--- src/rtl/popcount_pattern_gen_pkg.sv ---
// Shared types and helpers for the popcount pattern generator.
package popcount_pkg;

    // Generator control states: waiting for a command, or streaming patterns.
    typedef enum logic {
        IDLE = 1'b0,
        RUN  = 1'b1
    } state_t;

    // Width needed to hold a population count of an n-bit word (0..n).
    function automatic int countWidth(input int n);
        return $clog2(n + 1);
    endfunction

    // Binomial coefficient C(n,k); the number of n-bit words with k ones.
    function automatic int binom(input int n, input int k);
        int result;
        result = 1;
        if (k < 0 || k > n) begin
            return 0;
        end
        for (int i = 1; i <= k; i++) begin
            result = result * (n - k + i) / i;
        end
        return result;
    endfunction

endpackage

--- src/rtl/popcount_pattern_gen_if.sv ---
// Command and output handshake bundle for the pattern generator.
// The master side issues commands and consumes words; the slave is the generator.
interface popcount_pattern_gen_if #(
    parameter int N = 7
);
    import popcount_pkg::*;

    localparam int CW = countWidth(N);

    logic          cmd_valid;
    logic          cmd_ready;
    logic [CW-1:0] cmd_count;
    logic          cmd_err;
    logic          out_valid;
    logic          out_ready;
    logic [N-1:0]  out_data;
    logic          out_last;

    modport master (
        output cmd_valid, cmd_count, out_ready,
        input  cmd_ready, cmd_err, out_valid, out_data, out_last
    );

    modport slave (
        input  cmd_valid, cmd_count, out_ready,
        output cmd_ready, cmd_err, out_valid, out_data, out_last
    );

endinterface

--- src/rtl/popcount_pattern_gen_tz.sv ---
// Trailing-zero counter: index of the lowest set bit of i_value.
// An all-zero input yields 0; callers never rely on that case.
module trailing_zero_count #(
    parameter int N = 7
) (
    input  logic [N-1:0]         i_value,
    output logic [$clog2(N)-1:0] o_tz
);
    localparam int TZW = $clog2(N);

    // Scan from the top down so the lowest set bit is the last one written.
    always_comb begin
        o_tz = '0;
        for (int i = N - 1; i >= 0; i--) begin
            if (i_value[i]) begin
                o_tz = TZW'(i);
            end
        end
    end

endmodule

--- src/rtl/popcount_pattern_gen.sv ---
// Streams every N-bit word with exactly k ones, in increasing order,
// one word per cycle, using Gosper's successor without a divider.
module popcount_pattern_gen
    import popcount_pkg::*;
#(
    parameter int N = 7
) (
    input logic                  clk,
    input logic                  rst,
    popcount_pattern_gen_if.slave bus
);
    localparam int CW  = countWidth(N);
    localparam int TZW = $clog2(N);

    state_t         r_state;
    state_t         w_nextState;
    logic [N-1:0]   r_pattern;
    logic [CW-1:0]  r_k;
    logic           r_err;

    logic           w_cmdReady;
    logic           w_outValid;
    logic           w_accept;
    logic           w_badCount;
    logic           w_outFire;
    logic           w_last;
    logic [N-1:0]   w_startPattern;
    logic [N-1:0]   w_lastPattern;
    logic [N-1:0]   w_nextPattern;
    logic [N:0]     w_x;
    logic [N:0]     w_c;
    logic [N:0]     w_r;
    logic [N:0]     w_diff;
    logic [N-2:0]   w_spread;
    logic [TZW-1:0] w_tz;

    assign w_accept   = bus.cmd_valid && w_cmdReady;
    assign w_badCount = int'(bus.cmd_count) > N;
    assign w_outFire  = w_outValid && bus.out_ready;

    // First pattern is the k lowest bits set; the final one is the k highest bits set.
    always_comb begin
        w_startPattern = '0;
        w_lastPattern  = '0;
        for (int i = 0; i < N; i++) begin
            w_startPattern[i] = (i < int'(bus.cmd_count));
            w_lastPattern[i]  = (i + int'(r_k) >= N);
        end
    end

    assign w_last = (r_pattern == w_lastPattern);

    trailing_zero_count #(.N(N)) u_tz (
        .i_value (r_pattern),
        .o_tz    (w_tz)
    );

    // Gosper's successor in N+1 bits; the shift by tz replaces the usual divide.
    // (r ^ x) >> 2 always has its top two bits clear, so it fits in N-1 bits.
    assign w_x           = {1'b0, r_pattern};
    assign w_c           = w_x & (-w_x);
    assign w_r           = w_x + w_c;
    assign w_diff        = w_r ^ w_x;
    assign w_spread      = w_diff[N:2] >> w_tz;
    assign w_nextPattern = w_r[N-1:0] | {1'b0, w_spread};

    // State register.
    always_ff @(posedge clk) begin
        if (rst) begin
            r_state <= IDLE;
        end else begin
            r_state <= w_nextState;
        end
    end

    // Next-state and handshake outputs; RUN leaves only after the last word is taken.
    always_comb begin
        w_nextState = r_state;
        w_cmdReady  = 1'b0;
        w_outValid  = 1'b0;
        unique case (r_state)
            IDLE: begin
                w_cmdReady = 1'b1;
                if (bus.cmd_valid && !w_badCount) begin
                    w_nextState = RUN;
                end
            end
            RUN: begin
                w_outValid = 1'b1;
                if (bus.out_ready && w_last) begin
                    w_nextState = IDLE;
                end
            end
            default: w_nextState = IDLE;
        endcase
    end

    // Pattern, latched count and error pulse; the pattern only advances on a taken word.
    always_ff @(posedge clk) begin
        if (rst) begin
            r_pattern <= '0;
            r_k       <= '0;
            r_err     <= 1'b0;
        end else begin
            r_err <= w_accept && w_badCount;
            if (w_accept && !w_badCount) begin
                r_pattern <= w_startPattern;
                r_k       <= bus.cmd_count;
            end else if (w_outFire && !w_last) begin
                r_pattern <= w_nextPattern;
            end
        end
    end

    assign bus.cmd_ready = w_cmdReady;
    assign bus.cmd_err   = r_err;
    assign bus.out_valid = w_outValid;
    assign bus.out_data  = r_pattern;
    assign bus.out_last  = w_outValid && w_last;

endmodule

--- src/flat_wrapper.sv ---
// flat-port wrapper written by rule: the top's interface ports become plain ports
module popcount_pattern_gen_flat import popcount_pkg::*;
#(
    parameter int N = 7
)
  (clk, rst, bus_cmd_valid, bus_cmd_count, bus_out_ready, bus_cmd_ready, bus_cmd_err, bus_out_valid, bus_out_data, bus_out_last);
  popcount_pattern_gen_if #(.N(N)) bus_i ();
  input logic clk;
  input logic rst;
  input wire logic [$bits(bus_i.cmd_valid)-1:0] bus_cmd_valid;
  input wire logic [$bits(bus_i.cmd_count)-1:0] bus_cmd_count;
  input wire logic [$bits(bus_i.out_ready)-1:0] bus_out_ready;
  output wire logic [$bits(bus_i.cmd_ready)-1:0] bus_cmd_ready;
  output wire logic [$bits(bus_i.cmd_err)-1:0] bus_cmd_err;
  output wire logic [$bits(bus_i.out_valid)-1:0] bus_out_valid;
  output wire logic [$bits(bus_i.out_data)-1:0] bus_out_data;
  output wire logic [$bits(bus_i.out_last)-1:0] bus_out_last;
  assign bus_i.cmd_valid = bus_cmd_valid;
  assign bus_i.cmd_count = bus_cmd_count;
  assign bus_i.out_ready = bus_out_ready;
  assign bus_cmd_ready = bus_i.cmd_ready;
  assign bus_cmd_err = bus_i.cmd_err;
  assign bus_out_valid = bus_i.out_valid;
  assign bus_out_data = bus_i.out_data;
  assign bus_out_last = bus_i.out_last;
  popcount_pattern_gen #(.N(N)) u_core (.clk(clk), .rst(rst), .bus(bus_i));
endmodule
--- config.mk ---
export PLATFORM = asap7
export DESIGN_NAME = popcount_pattern_gen_flat
export DESIGN_NICKNAME = d
export VERILOG_FILES = /design/src/rtl/popcount_pattern_gen_pkg.sv /design/src/rtl/popcount_pattern_gen_if.sv /design/src/rtl/popcount_pattern_gen_tz.sv /design/src/rtl/popcount_pattern_gen.sv /design/src/flat_wrapper.sv
export SDC_FILE = /design/constraint.sdc
export NUM_CORES = 1
export LEC_CHECK = 0
export ABC_AREA = 0
export BUFFER_PORTS_ARGS = -buffer_cell BUFx2_ASAP7_75t_R
export CORE_MARGIN = 1
export CORE_UTILIZATION = 45
export CORNER = TC
export DETAILED_ROUTE_END_ITERATION = 12
export PLACE_DENSITY_LB_ADDON = 0.2
export SYNTH_ARGS = -nofsm -noshare
export SYNTH_HDL_FRONTEND = slang
export SYNTH_SLANG_ARGS = --single-unit
--- constraint.sdc ---
# times in ps, capacitances in fF
create_clock -name clk -period 320 [get_ports clk]
set_input_delay 16 -clock clk [delete_from_list [all_inputs] [get_ports clk]]
set_output_delay 16 -clock clk [all_outputs]
set_load 2 [all_outputs]
==> metrics.md, run 1 <==
| Metric | Value |
|---|---|
| Run status | `completed` |
| Layout Skew | `about 2.6 ps` |
| Die Wd | `roughly 8 um` |
| Area share of the leading cell type in the synthesized netlist | `0.192` |
| Number of synthesized register bits | `11` |
| Total Neg Setup Slack | `0 ps` |
| Hold Fails Final Rpt | `0` |
| First-pass GRT wire length | `between 500 and 600 um` |
| Final weighted congestion in routability-driven placement | `0.503` |
| GRT Total Usage | `0.0681` |
| Deepest level of the CTS H-tree | `1` |
| Most common library cells after synthesis | `AO21x1_ASAP7_75t_R (19), INVx1_ASAP7_75t_R (14), NAND2x1_ASAP7_75t_R (13)` |
| Worst EP arrival | `around 350 ps` |
| Synthesized area | `16.7 sq um` |
| Share of synthesized registers carrying an async set or reset | `0` |
| Total nets after synthesis | `roughly 160` |
| Relative max-transition margin | `0.785` |
| Cell type with the largest total area after synthesis | `DFFHQNx1_ASAP7_75t_R` |
| Period Utilization, post-route | `0.959` |
| Critical path launch point type | `register` |
| Number of library cell types mapped by synthesis | `36` |
| Ys flop type | `DFFHQNx1_ASAP7_75t_R` |
| Cts hold-fix bufs | `1` |
| Count of instances resized after the clock tree is built | `0` |
| Max capacitance violation total | `0` |
| Count of fill cells added during filler insertion | `205` |
| GR Overflow Total | `0` |
| Clk Tree Root Cell | `BUFx2_ASAP7_75t_R` |
| Routed len/inst | `around 1.6 um` |
| Layout cell share with drive strength beyond 1 | `0.460` |
| Num CTS Buffers | `3` |
| Peak supply drop | `about 2 mV` |
| Clk buf depth | `2` |
| I/O pin count | `18` |
| Buffers inserted during post-CTS setup optimization | `0` |
| Part of the Yosys area used for sequential elements | `0.192` |
| Pin count of the biggest net entering global routing | `11` |
| Antenna Nets Post-Route | `0` |
| Buffers added on ports | `16` |
| Period minus WS final | `a little over 300 ps` |
| Iter 0 DRT Violations | `57` |
| CTS tree | `done` |
| Largest driver fanout on the critical path | `7` |
| Core Area | `35.9 sq um` |
| Total half-perimeter wirelength after legalization and detailed placement | `297 um` |
| Post-Route WL | `347 um` |
| Leakage power of the design | `16.8 nW` |
| Detailed-router iteration count before antenna repair | `3` |
| Final count of pins violating max slew | `0` |
| Average vias per placed instance | `between 6 and 7` |
| Number of remaining DRC errors | `0` |
| Max Clock Freq | `3260 MHz` |
| Final setup violation count | `0` |
| Power density normalized to cell area | `slightly below 10000 mW/mm^2` |
| Most used standard cell by instance count after synthesis | `AO21x1_ASAP7_75t_R` |
| Diodes inserted | `0` |
| Slew at the pin with the worst max-slew slack | `around 69 ps` |
| Vias in the first global route | `approximately 1300` |
| Path type of the worst setup path | `reg -> reg` |
| Yosys synthesis warning count | `1` |
| Leading cell types by total area after synthesis | `DFFHQNx1_ASAP7_75t_R (19%), AO21x1_ASAP7_75t_R (9.9%), NAND2x1_ASAP7_75t_R (6.8%), OA211x2_ASAP7_75t_R (6.3%), OR2x2_ASAP7_75t_R (4.7%)` |
| Effective utilization at floorplan | `0.465` |
| Unrepaired setup endpoints after global routing | `false` |
| Cell row count | `22` |
| Mean instance size in the synthesized netlist | `0.111 sq um` |
| Required time of the critical path | `359 ps` |
| Total vias in the final route | `around 1400` |
| Height of the die | `between 8 and 9 um` |
| Clock-pin slew of the registers on the worst-case setup and hold paths | `22 ps` |
| Layout overhead on the synthesized area | `19.1%` |
| Count of mapped cells out of synthesis | `150` |
| Skew-Pair Late Insertion Delay | `41 ps` |
| Tightest Hold Check Type | `in -> reg` |
| Utilization after layout | `0.554` |
| CTS Sinks | `11` |
| Critical path capture point type | `register` |
| Floorplan die area | `between 60 and 70 sq um` |
| Post-layout net count | `184` |
==> cell type report <==
type / instances / area, sq um / share of cell area
Tie cell: 1 / 0.0437 / 0.00220
Inverter: 17 / 0.787 / 0.0395
Timing Repair Buffer: 31 / 2.46 / 0.124
Clock buffer: 4 / 0.423 / 0.0212
Tap cell: 44 / 1.28 / 0.0644
Multi-Input combinational cell: 112 / 11.7 / 0.588
Sequential cell: 11 / 3.21 / 0.161
==> through the flow <==
stage	cells	setup slack, ps	power, mW	instance area, sq um	hold slack, ps
2_1_floorplan	150	25.5	0.142	16.7	37.4
3_3_place_gp	215	18.1	0.161	19.4	42.0
3_5_place_dp	215	14.3	0.161	19.4	41.3
4_1_cts	220	15.6	0.197	19.9	9.36
5_1_grt	220	6.62	0.204	19.9	9.16
6_report	220	13.1	0.197	19.9	9.60
==> worst paths after layout <==
check	start	end	slack [ps]	cells past startpoint
worst max-delay path	u_core.bus.out_data[3]	u_core.bus.out_data[1]	13	7
worst min-delay path	rst	u_core.bus.out_data[5]	10	3
worst min register to register	u_core.bus.out_data[6]	u_core.bus.out_data[6]	69	1
worst max register to register	u_core.bus.out_data[3]	u_core.bus.out_data[1]	13	7
==> power by group <==
group / internal [mW] / total [mW] / leakage, nW / switching (mW)
clock: 0.0226 / 0.0369 / 0.512 / 0.0143
sequential: 0.0470 / 0.0538 / 2.49 / 0.00680
combinational: 0.0539 / 0.106 / 13.8 / 0.0525
total: 0.123 / 0.197 / 16.8 / 0.0735
==> worst max-delay path, cell delays in order, from the launching register on <==
cell                  delay, ps
DFFHQNx1_ASAP7_75t_R         73
AND4x2_ASAP7_75t_R           50
INVx1_ASAP7_75t_R            11
AO221x1_ASAP7_75t_R          30
AO221x2_ASAP7_75t_R          43
AO21x2_ASAP7_75t_R           36
OR2x2_ASAP7_75t_R            26
OA211x2_ASAP7_75t_R          34
==> cells in the final DEF (no fill, tap or decap), types with 2 or more instances in the layout <==
cell type,count
AOI21x1_ASAP7_75t_R,3
AO221x1_ASAP7_75t_R,3
BUFx2_ASAP7_75t_R,20
AOI211x1_ASAP7_75t_R,4
AND4x2_ASAP7_75t_R,2
NAND2x1_ASAP7_75t_R,13
OA211x2_ASAP7_75t_R,9
OR4x1_ASAP7_75t_R,2
AO21x1_ASAP7_75t_R,19
INVx2_ASAP7_75t_R,3
DFFHQNx1_ASAP7_75t_R,11
NOR2x1_ASAP7_75t_R,2
OR3x1_ASAP7_75t_R,9
OR2x2_ASAP7_75t_R,9
AND2x2_ASAP7_75t_R,8
INVx1_ASAP7_75t_R,14
AND3x1_ASAP7_75t_R,8
BUFx3_ASAP7_75t_R,14
OA21x2_ASAP7_75t_R,7
==> state kept, by name (all words and copies together), names as in the netlist <==
signal	cells
u_core.r_state	1
u_core.r_k	3
u_core.bus.out_data	7
==> metal layers <==
layer  up-vias  track usage  wire length [um]
M1         586            -                 -
M2         738        0.155               120
M3         105        0.139               174
M4          14       0.0237                43
M5           0       0.0125                 9
M6           0            0                 0
M7           -            0                 0
==> cell families after synthesis <==
family	synth area share
and+or+nand+nor	0.305
AOI/OAI and AO/OA	0.385
buffers and inverters	0.105
DFF	0.192
xor gates and xnor gates	0.00959
other	0.00262
Note: power is estimated with default switching activity, not from simulation.
==> inputs of run 2 (changes only) <==
Settings changed: CELL_PAD_IN_SITES_DETAIL_PLACEMENT set to 1, CELL_PAD_IN_SITES_GLOBAL_PLACEMENT set to 1, CORE_UTILIZATION 45 to 44.
==> run 2 against run 1 <==
Effect of this change:
- highest routed layer unchanged
- largest power group unchanged
- critical path type unchanged
- worst hold slack better by 0.32 ps
- sequential power down 1%
- first-iteration DRC count down 32%
==> metrics.md, run 2 (synthesized netlist as in run 1, its figures left out) <==
| Metric | Value |
|---|---|
| Run status | `completed` |
| Hold Fails Final Rpt | `0 (unchanged)` |
| Cell with the largest stage delay on the worst path | `DFFHQNx1_ASAP7_75t_R` |
| Effective utilization at floorplan | `0.461 (-0.00412)` |
| Skew-Pair Late Insertion Delay | `41 ps (about the same)` |
| Die Wd | `8.17 um (+0.85%)` |
| Worst EP arrival | `347 ps (about the same)` |
| Commonest cells after routing, fill and taps aside | `BUFx2_ASAP7_75t_R (21), AO21x1_ASAP7_75t_R (19), INVx1_ASAP7_75t_R (14), BUFx3_ASAP7_75t_R (14), NAND2x1_ASAP7_75t_R (13)` |
| Power dissipated by switching net loads | `0.0752 mW (+2.3%)` |
| Routed len/inst | `1.90 um (+20%)` |
| Post-Route WL | `418 um (+20%)` |
| Floorplan die area | `66.7 sq um (+1.7%)` |
| Count of instances resized after the clock tree is built | `0 (unchanged)` |
| Count of fill cells added during filler insertion | `290 (+41%)` |
| Final instance count without filler cells | `220 (unchanged)` |
| Largest driver fanout on the critical path | `6 (-1)` |
| Cell row count | `22 (unchanged)` |
| Kind of cell adding the most delay to the critical path | `compound AO/OA/AOI/OAI gates` |
| Cts hold-fix bufs | `1 (unchanged)` |
| Total Neg Setup Slack | `0 ps (unchanged)` |
| Layout Skew | `2.43 ps (-0.140 ps)` |
| Clk Tree Root Cell | `BUFx2_ASAP7_75t_R` |
| Final weighted congestion in routability-driven placement | `0.487 (-3.3%)` |
| Num CTS Buffers | `3 (unchanged)` |
| Average vias per placed instance | `6.80 (+3.6%)` |
| GRT Total Usage | `0.0808 (+0.0127)` |
| Tightest Hold Check Type | `in -> reg` |
| Post-Place Cells | `215 (unchanged)` |
| Leakage power of the design | `16.6 nW (-1.1%)` |
| Detailed-routing wirelength on M2 | `161 um (+34%)` |
| Worst path buffer plus inverter count | `0 (-1)` |
| Register-to-register setup slack | `12 ps (about the same)` |
| Cell seen most often among critical-path stages | `OR2x2_ASAP7_75t_R` |
| Post-layout net count | `184 (unchanged)` |
| Number of flip-flops under the largest register name | `7 (unchanged)` |
| Source of the worst hold timing path | `rst` |
| Max capacitance violation total | `0 (unchanged)` |
| Antenna Nets Post-Route | `0 (unchanged)` |
| Worst reg-to-reg path cell count | `7 (unchanged)` |
| Height of the die | `8.17 um (+0.85%)` |
| Iter 0 DRT Violations | `39 (-32%)` |
| Hold worst-path end | `u_core.bus.out_data[2]` |
| Period minus WS final | `308 ps (+0.958 ps)` |
| Delay contributed by the slowest stage of the critical path | `72 ps (about the same)` |
| Layout cell share with drive strength beyond 1 | `0.460 (unchanged)` |
| Critical path launch point type | `register` |
| Total half-perimeter wirelength after legalization and detailed placement | `348 um (+17%)` |
| Core Area | `36.2 sq um (+0.89%)` |
| Unrepaired setup endpoints after global routing | `false` |
| Relative max-transition margin | `0.782 (-0.00333)` |
| Buffers added on ports | `16 (unchanged)` |
| Portion of total power attributed to combinational logic | `0.573 (+0.033)` |
| Clk network pwr share | `0.145 (-0.042)` |
| Number of remaining DRC errors | `0 (unchanged)` |
| Vias in the first global route | `1445 (+9.3%)` |
| CTS Sinks | `11 (unchanged)` |
| Peak supply drop | `2.00 mV (+0.90%)` |
| Critical path capture point type | `register` |
| Sequential cell fraction of total power | `0.282 (+0.009)` |
| Clock-pin slew of the registers on the worst-case setup and hold paths | `22 ps (about the same)` |
| Most common library cell in the layout ignoring fill and taps | `BUFx2_ASAP7_75t_R` |
| Pin count of the biggest net entering global routing | `11 (unchanged)` |
| Deepest level of the CTS H-tree | `1 (unchanged)` |
| Reg2reg end | `u_core.bus.out_data[1]` |
| Slew at the pin with the worst max-slew slack | `69.9 ps (+1.06 ps)` |
| Total vias in the final route | `1495 (+3.6%)` |
| Internal power of the cells | `0.113 mW (-8.5%)` |
| Share of total power consumed by net switching | `0.399 (+0.0263)` |
| Buffers inserted during post-CTS setup optimization | `0 (unchanged)` |
| CTS tree | `done` |
| GR Overflow Total | `0 (unchanged)` |
| Power density normalized to cell area | `9510 mW/mm^2 (-3.8%)` |
| R2r startpoint | `u_core.bus.out_data[2]` |
| Final setup violation count | `0 (unchanged)` |
| Detailed-router iteration count before antenna repair | `2 (-1)` |
| First-pass GRT wire length | `689 um (+19%)` |
| Diodes inserted | `0 (unchanged)` |
| Period Utilization, post-route | `0.962 (+0.00299)` |
| Routed wl M3 | `214 um (+23%)` |
| Required time of the critical path | `360 ps (about the same)` |
| Crit-path cells | `OR2x2 > AO21x1 > AO221x1 > AO221x2 > AO21x2 > OR2x2 > OA211x2` |
| Max Clock Freq | `3250 MHz (-0.31%)` |
| I/O pin count | `18 (unchanged)` |
| Layout overhead on the synthesized area | `18.3%` |
| Path type of the worst setup path | `reg -> reg` |
| DR WL M4 | `33 um (-23%)` |
| Clk buf depth | `2 (unchanged)` |
| Final count of pins violating max slew | `0 (unchanged)` |
| Worst hold path stage count | `3 (unchanged)` |
[run 2: area by class of cell]
cell class	count	area, sq um	area share
clock buffers	4	0.292	0.0147
inverters	17	0.787	0.0398
multi-input cells	112	11.7	0.592
flip-flops and latches	11	3.21	0.162
well taps	44	1.28	0.0648
tie cells	1	0.0437	0.00221
repair buffers	31	2.46	0.125
[run 2: layer usage]
| layer | vias to the layer above | share of wire | global-route usage |
|---|---|---|---|
| M3 | 82 | 0.51 | 0.176 |
| M6 | 0 | 0 | 0 |
| M7 | - | 0 | 0 |
| M1 | 586 | - | - |
| M2 | 812 | 0.39 | 0.178 |
| M5 | 0 | 0.019 | 0.0175 |
| M4 | 15 | 0.079 | 0.0173 |
[run 2: worst max path at each step]
stage,slack (ps),cells after the start,startpoint,end
6_report,12,7,u_core.bus.out_data[2],u_core.bus.out_data[1]
3_3_place_gp,18,7,u_core.bus.out_data[0],u_core.bus.out_data[1]
5_1_grt,9,7,u_core.bus.out_data[2],u_core.bus.out_data[1]
3_5_place_dp,14,7,u_core.bus.out_data[2],u_core.bus.out_data[3]
2_1_floorplan,26,8,u_core.bus.out_data[1],u_core.bus.out_data[3]
4_1_cts,13,7,u_core.bus.out_data[2],u_core.bus.out_data[1]
[run 2: stage by stage]
stage / power, mW / util / area [sq um] / setup WS [ps] / hold slack (ps)
finish: 0.188 / 0.546 / 19.8 / 12.2 / 9.91
global route: 0.195 / 0.546 / 19.8 / 8.66 / 10.9
CTS: 0.188 / 0.546 / 19.8 / 13.0 / 10.5
detailed placement: 0.162 / 0.536 / 19.4 / 14.2 / 42.3
global placement: 0.161 / 0.536 / 19.4 / 17.9 / 42.0
floorplan: 0.142 / - / 16.7 / 25.5 / 37.4
[run 2: power groups by stage]
stage | Sequential [mW] | Clock (mW) | Combinational (mW)
6_report | 0.0531 | 0.0272 | 0.108
5_1_grt | 0.0535 | 0.0285 | 0.113
4_1_cts | 0.0531 | 0.0273 | 0.108
3_5_place_dp | 0.0547 | 0 | 0.107
3_3_place_gp | 0.0544 | 0 | 0.106
2_1_floorplan | 0.0526 | 0 | 0.0891
[run 2: worst register-to-register path, stage by stage, from the launching register on]
cell and delay (ps):
DFFHQNx1_ASAP7_75t_R 72, OR2x2_ASAP7_75t_R 39, AO21x1_ASAP7_75t_R 23, AO221x1_ASAP7_75t_R 31
AO221x2_ASAP7_75t_R 43, AO21x2_ASAP7_75t_R 37, OR2x2_ASAP7_75t_R 27, OA211x2_ASAP7_75t_R 34
==> inputs of run 3 (changes only) <==
Settings changed: CORE_UTILIZATION 44 to 40, RECOVER_POWER set to 50.
Clock period 320 ps to 270 ps, I/O delays scaled along.
==> run 3 against run 2 <==
Effect of this change:
- the flow now finishes with violations (setup timing)
- clock skew rose by 1.3 ps
- global-route usage increased by 0.70 points
- highest routed layer unchanged
- design area is 15% higher
- total power rose by 38%
- non-clock buffer count grew 29
- flip-flop and latch count is the same
- critical endpoint is now bus_out_last
- routed wire length rose by 17%
- worst setup slack got worse by 57 ps
- die area increased by 7.5%
==> metrics.md, run 3 (synthesized netlist as in run 1, its figures left out) <==
| Metric | Value |
|---|---|
| Required time of the critical path | `257 ps (-103 ps)` |
| Routed len/inst | `1.94 um (+2.1%)` |
| Number of remaining DRC errors | `0 (unchanged)` |
| Clk Tree Root Cell | `BUFx2_ASAP7_75t_R` |
| Delay contributed by the slowest stage of the critical path | `73 ps (about the same)` |
| Max Clock Freq | `between 3000 and 4000 MHz` |
| Post-Route WL | `487 um (+17%)` |
| Layout cell share with drive strength beyond 1 | `0.561 (+0.101)` |
| Most common library cell in the layout ignoring fill and taps | `BUFx3_ASAP7_75t_R` |
| Height of the die | `8.47 um (+3.7%)` |
| Largest driver fanout on the critical path | `4 (-2)` |
| Pin count of the biggest net entering global routing | `11 (unchanged)` |
| Total area of multi-input combinational cells | `11.9 sq um (+2.0%)` |
| Diodes inserted | `0 (unchanged)` |
| Clock-pin slew of the registers on the worst-case setup and hold paths | `25 ps (+3 ps)` |
| Hold Fails Final Rpt | `0 (unchanged)` |
| Worst EP arrival | `301 ps (-46 ps)` |
| Buffers added on ports | `16 (unchanged)` |
| Path type of the worst setup path | `reg -> out` |
| Critical path capture point type | `primary output` |
| Commonest cells after routing, fill and taps aside | `BUFx3_ASAP7_75t_R (41), BUFx2_ASAP7_75t_R (21), AO21x1_ASAP7_75t_R (19)` |
| Cell with the largest stage delay on the worst path | `DFFHQNx1_ASAP7_75t_R` |
| CTS tree | `done` |
| Cell row count | `23 (+4.5%)` |
| Leakage power of the design | `21.2 nW (+27%)` |
| Detailed-router iteration count before antenna repair | `2 (unchanged)` |
| Clk network pwr share | `0.129 (-0.016)` |
| Final setup violation count | `9 (+9)` |
| Max capacitance violation total | `0 (unchanged)` |
| Register area | `3.22 sq um (+0.45%)` |
| GR Overflow Total | `0 (unchanged)` |
| Post-layout net count | `213 (+16%)` |
| Layout overhead on the synthesized area | `36.1%` |
| Power density normalized to cell area | `11400 mW/mm^2 (+20%)` |
| Run status | `finished, violations left` |
| Vias in the first global route | `1577 (+9.1%)` |
| Pre-CTS setup slack | `-34.4 ps (-48.6 ps)` |
| GRT Total Usage | `0.0878 (+0.00698)` |
| PnR worst setup slack | `-44.4 ps (-56.6 ps)` |
| Clk buf depth | `2 (unchanged)` |
| Skew-Pair Late Insertion Delay | `43 ps (+2 ps)` |
| Crit-path cells | `OR2x2 > AO21x1 > AO221x1 > AO221x2 > BUFx3 > NOR2x1 > BUFx3` |
| Total half-perimeter wirelength after legalization and detailed placement | `385 um (+11%)` |
| Average vias per placed instance | `6.48 (-4.6%)` |
| Effective utilization at floorplan | `0.419 (-0.0423)` |
| Routing usage on M3 | `0.198 (+0.0222)` |
| Final weighted congestion in routability-driven placement | `0.537 (+10%)` |
| Floorplan die area | `71.7 sq um (+7.5%)` |
| CTS Sinks | `11 (unchanged)` |
| Die Wd | `8.47 um (+3.7%)` |
| Period minus WS final | `314 ps` |
| Number of flip-flops under the largest register name | `7 (unchanged)` |
| Unrepaired setup endpoints after global routing | `true` |
| Share of total power consumed by net switching | `0.386 (-0.0132)` |
| M2 Use GR | `0.183 (+0.00507)` |
| Global routing usage on M4 | `0.0144 (-0.00293)` |
| Slew at the pin with the worst max-slew slack | `59.1 ps (-10.8 ps)` |
| Portion of total power attributed to combinational logic | `0.630 (+0.057)` |
| Failing checks | `setup timing` |
| Final instance count without filler cells | `251 (+14%)` |
| Hold slack | `7.51 ps (-2.40 ps)` |
| Count of fill cells added during filler insertion | `339 (+17%)` |
| Utilization after layout | `0.570 (+0.0245)` |
| Deepest level of the CTS H-tree | `1 (unchanged)` |
| Power dissipated by switching net loads | `0.101 mW (+34%)` |
| I/O pin count | `18 (unchanged)` |
| Num CTS Buffers | `3 (unchanged)` |
| Cell seen most often among critical-path stages | `BUFx3_ASAP7_75t_R` |
| Core Area | `39.9 sq um (+10%)` |
| Peak supply drop | `3.06 mV (+53%)` |
| Period Utilization, post-route | `1.16` |
| Relative max-transition margin | `0.815 (+0.0337)` |
| Total vias in the final route | `1627 (+8.8%)` |
| Post-Place Cells | `239 (+11%)` |
| Tightest Hold Check Type | `in -> reg` |
| Critical path launch point type | `register` |
| Internal power of the cells | `0.160 mW (+41%)` |
| Sequential cell fraction of total power | `0.240 (-0.042)` |
| Highest-utilization routing layer at the global route stage | `M3` |
| Layout Skew | `3.69 ps (+1.27 ps)` |
| Antenna Nets Post-Route | `0 (unchanged)` |
| First-pass GRT wire length | `755 um (+9.6%)` |
| Overall Power | `0.260 mW (+38%)` |
| Final count of pins violating max slew | `0 (unchanged)` |
| Iter 0 DRT Violations | `25 (-36%)` |
## run 3: cell types whose count changed in the layout (fill, tap and decap cells not counted), sizes merged
| cell | change |
|---|---|
| BUF | +29 |
## run 3: area by class of cell
cell class                 instances  share of cell area
multi-input combinational        112               0.525
sequential                        11               0.142
timing repair buffer              60               0.225
tie                                1             0.00192
inverter                          17              0.0352
tap                               46              0.0589
clock buffer                       4              0.0128
## run 3: metrics by stage
step                      TNS [ps]  cell area (sq um)
final                         -317               22.8
after floorplan              -88.4               16.8
after global routing          -376               22.8
after CTS                     -214               22.4
after global placement        -174               21.6
after detailed placement      -185               21.6
## run 3: power groups by stage
stage          Sequential, mW  Clock (mW)  Combinational, mW
2_1_floorplan          0.0625           0              0.107
3_3_place_gp           0.0640           0              0.153
3_5_place_dp           0.0642           0              0.155
4_1_cts                0.0623      0.0335              0.161
5_1_grt                0.0629      0.0357              0.170
6_report               0.0626      0.0337              0.164
## run 3: critical path, delay by kind of cell (launching register included)
kind,cells,cell delay [ps]
flops,1,73
compound gates,3,93
buf+inv,2,42
simple gates,2,48
## run 3: path summary, 6_finish.rpt
check	start	to	slack, ps	cells past startpoint
max	u_core.bus.out_data[2]	bus_out_last	-44	7
min	rst	u_core.bus.out_data[0]	8	3
max reg2reg	u_core.bus.out_data[2]	u_core.bus.out_data[5]	-41	9
min reg2reg	u_core.r_k[0]	u_core.r_k[0]	84	2
## run 3: metal layers
metal  wire length, um  share of wire
M7                   0              0
M6                   0              0
M5                   8          0.016
M4                  36          0.074
M3                 266           0.55
M2                 176           0.36
## run 3: what timing repair did
action / 4_1_cts / 5_1_grt
setup buffers: 4 / 3
endpoints found under the hold margin: 5 / 0
endpoints found under the setup margin: 9 / 9
hold buffers: 1 / 0
pin swaps: 9 / 4
gates resized for setup: 4 / 2
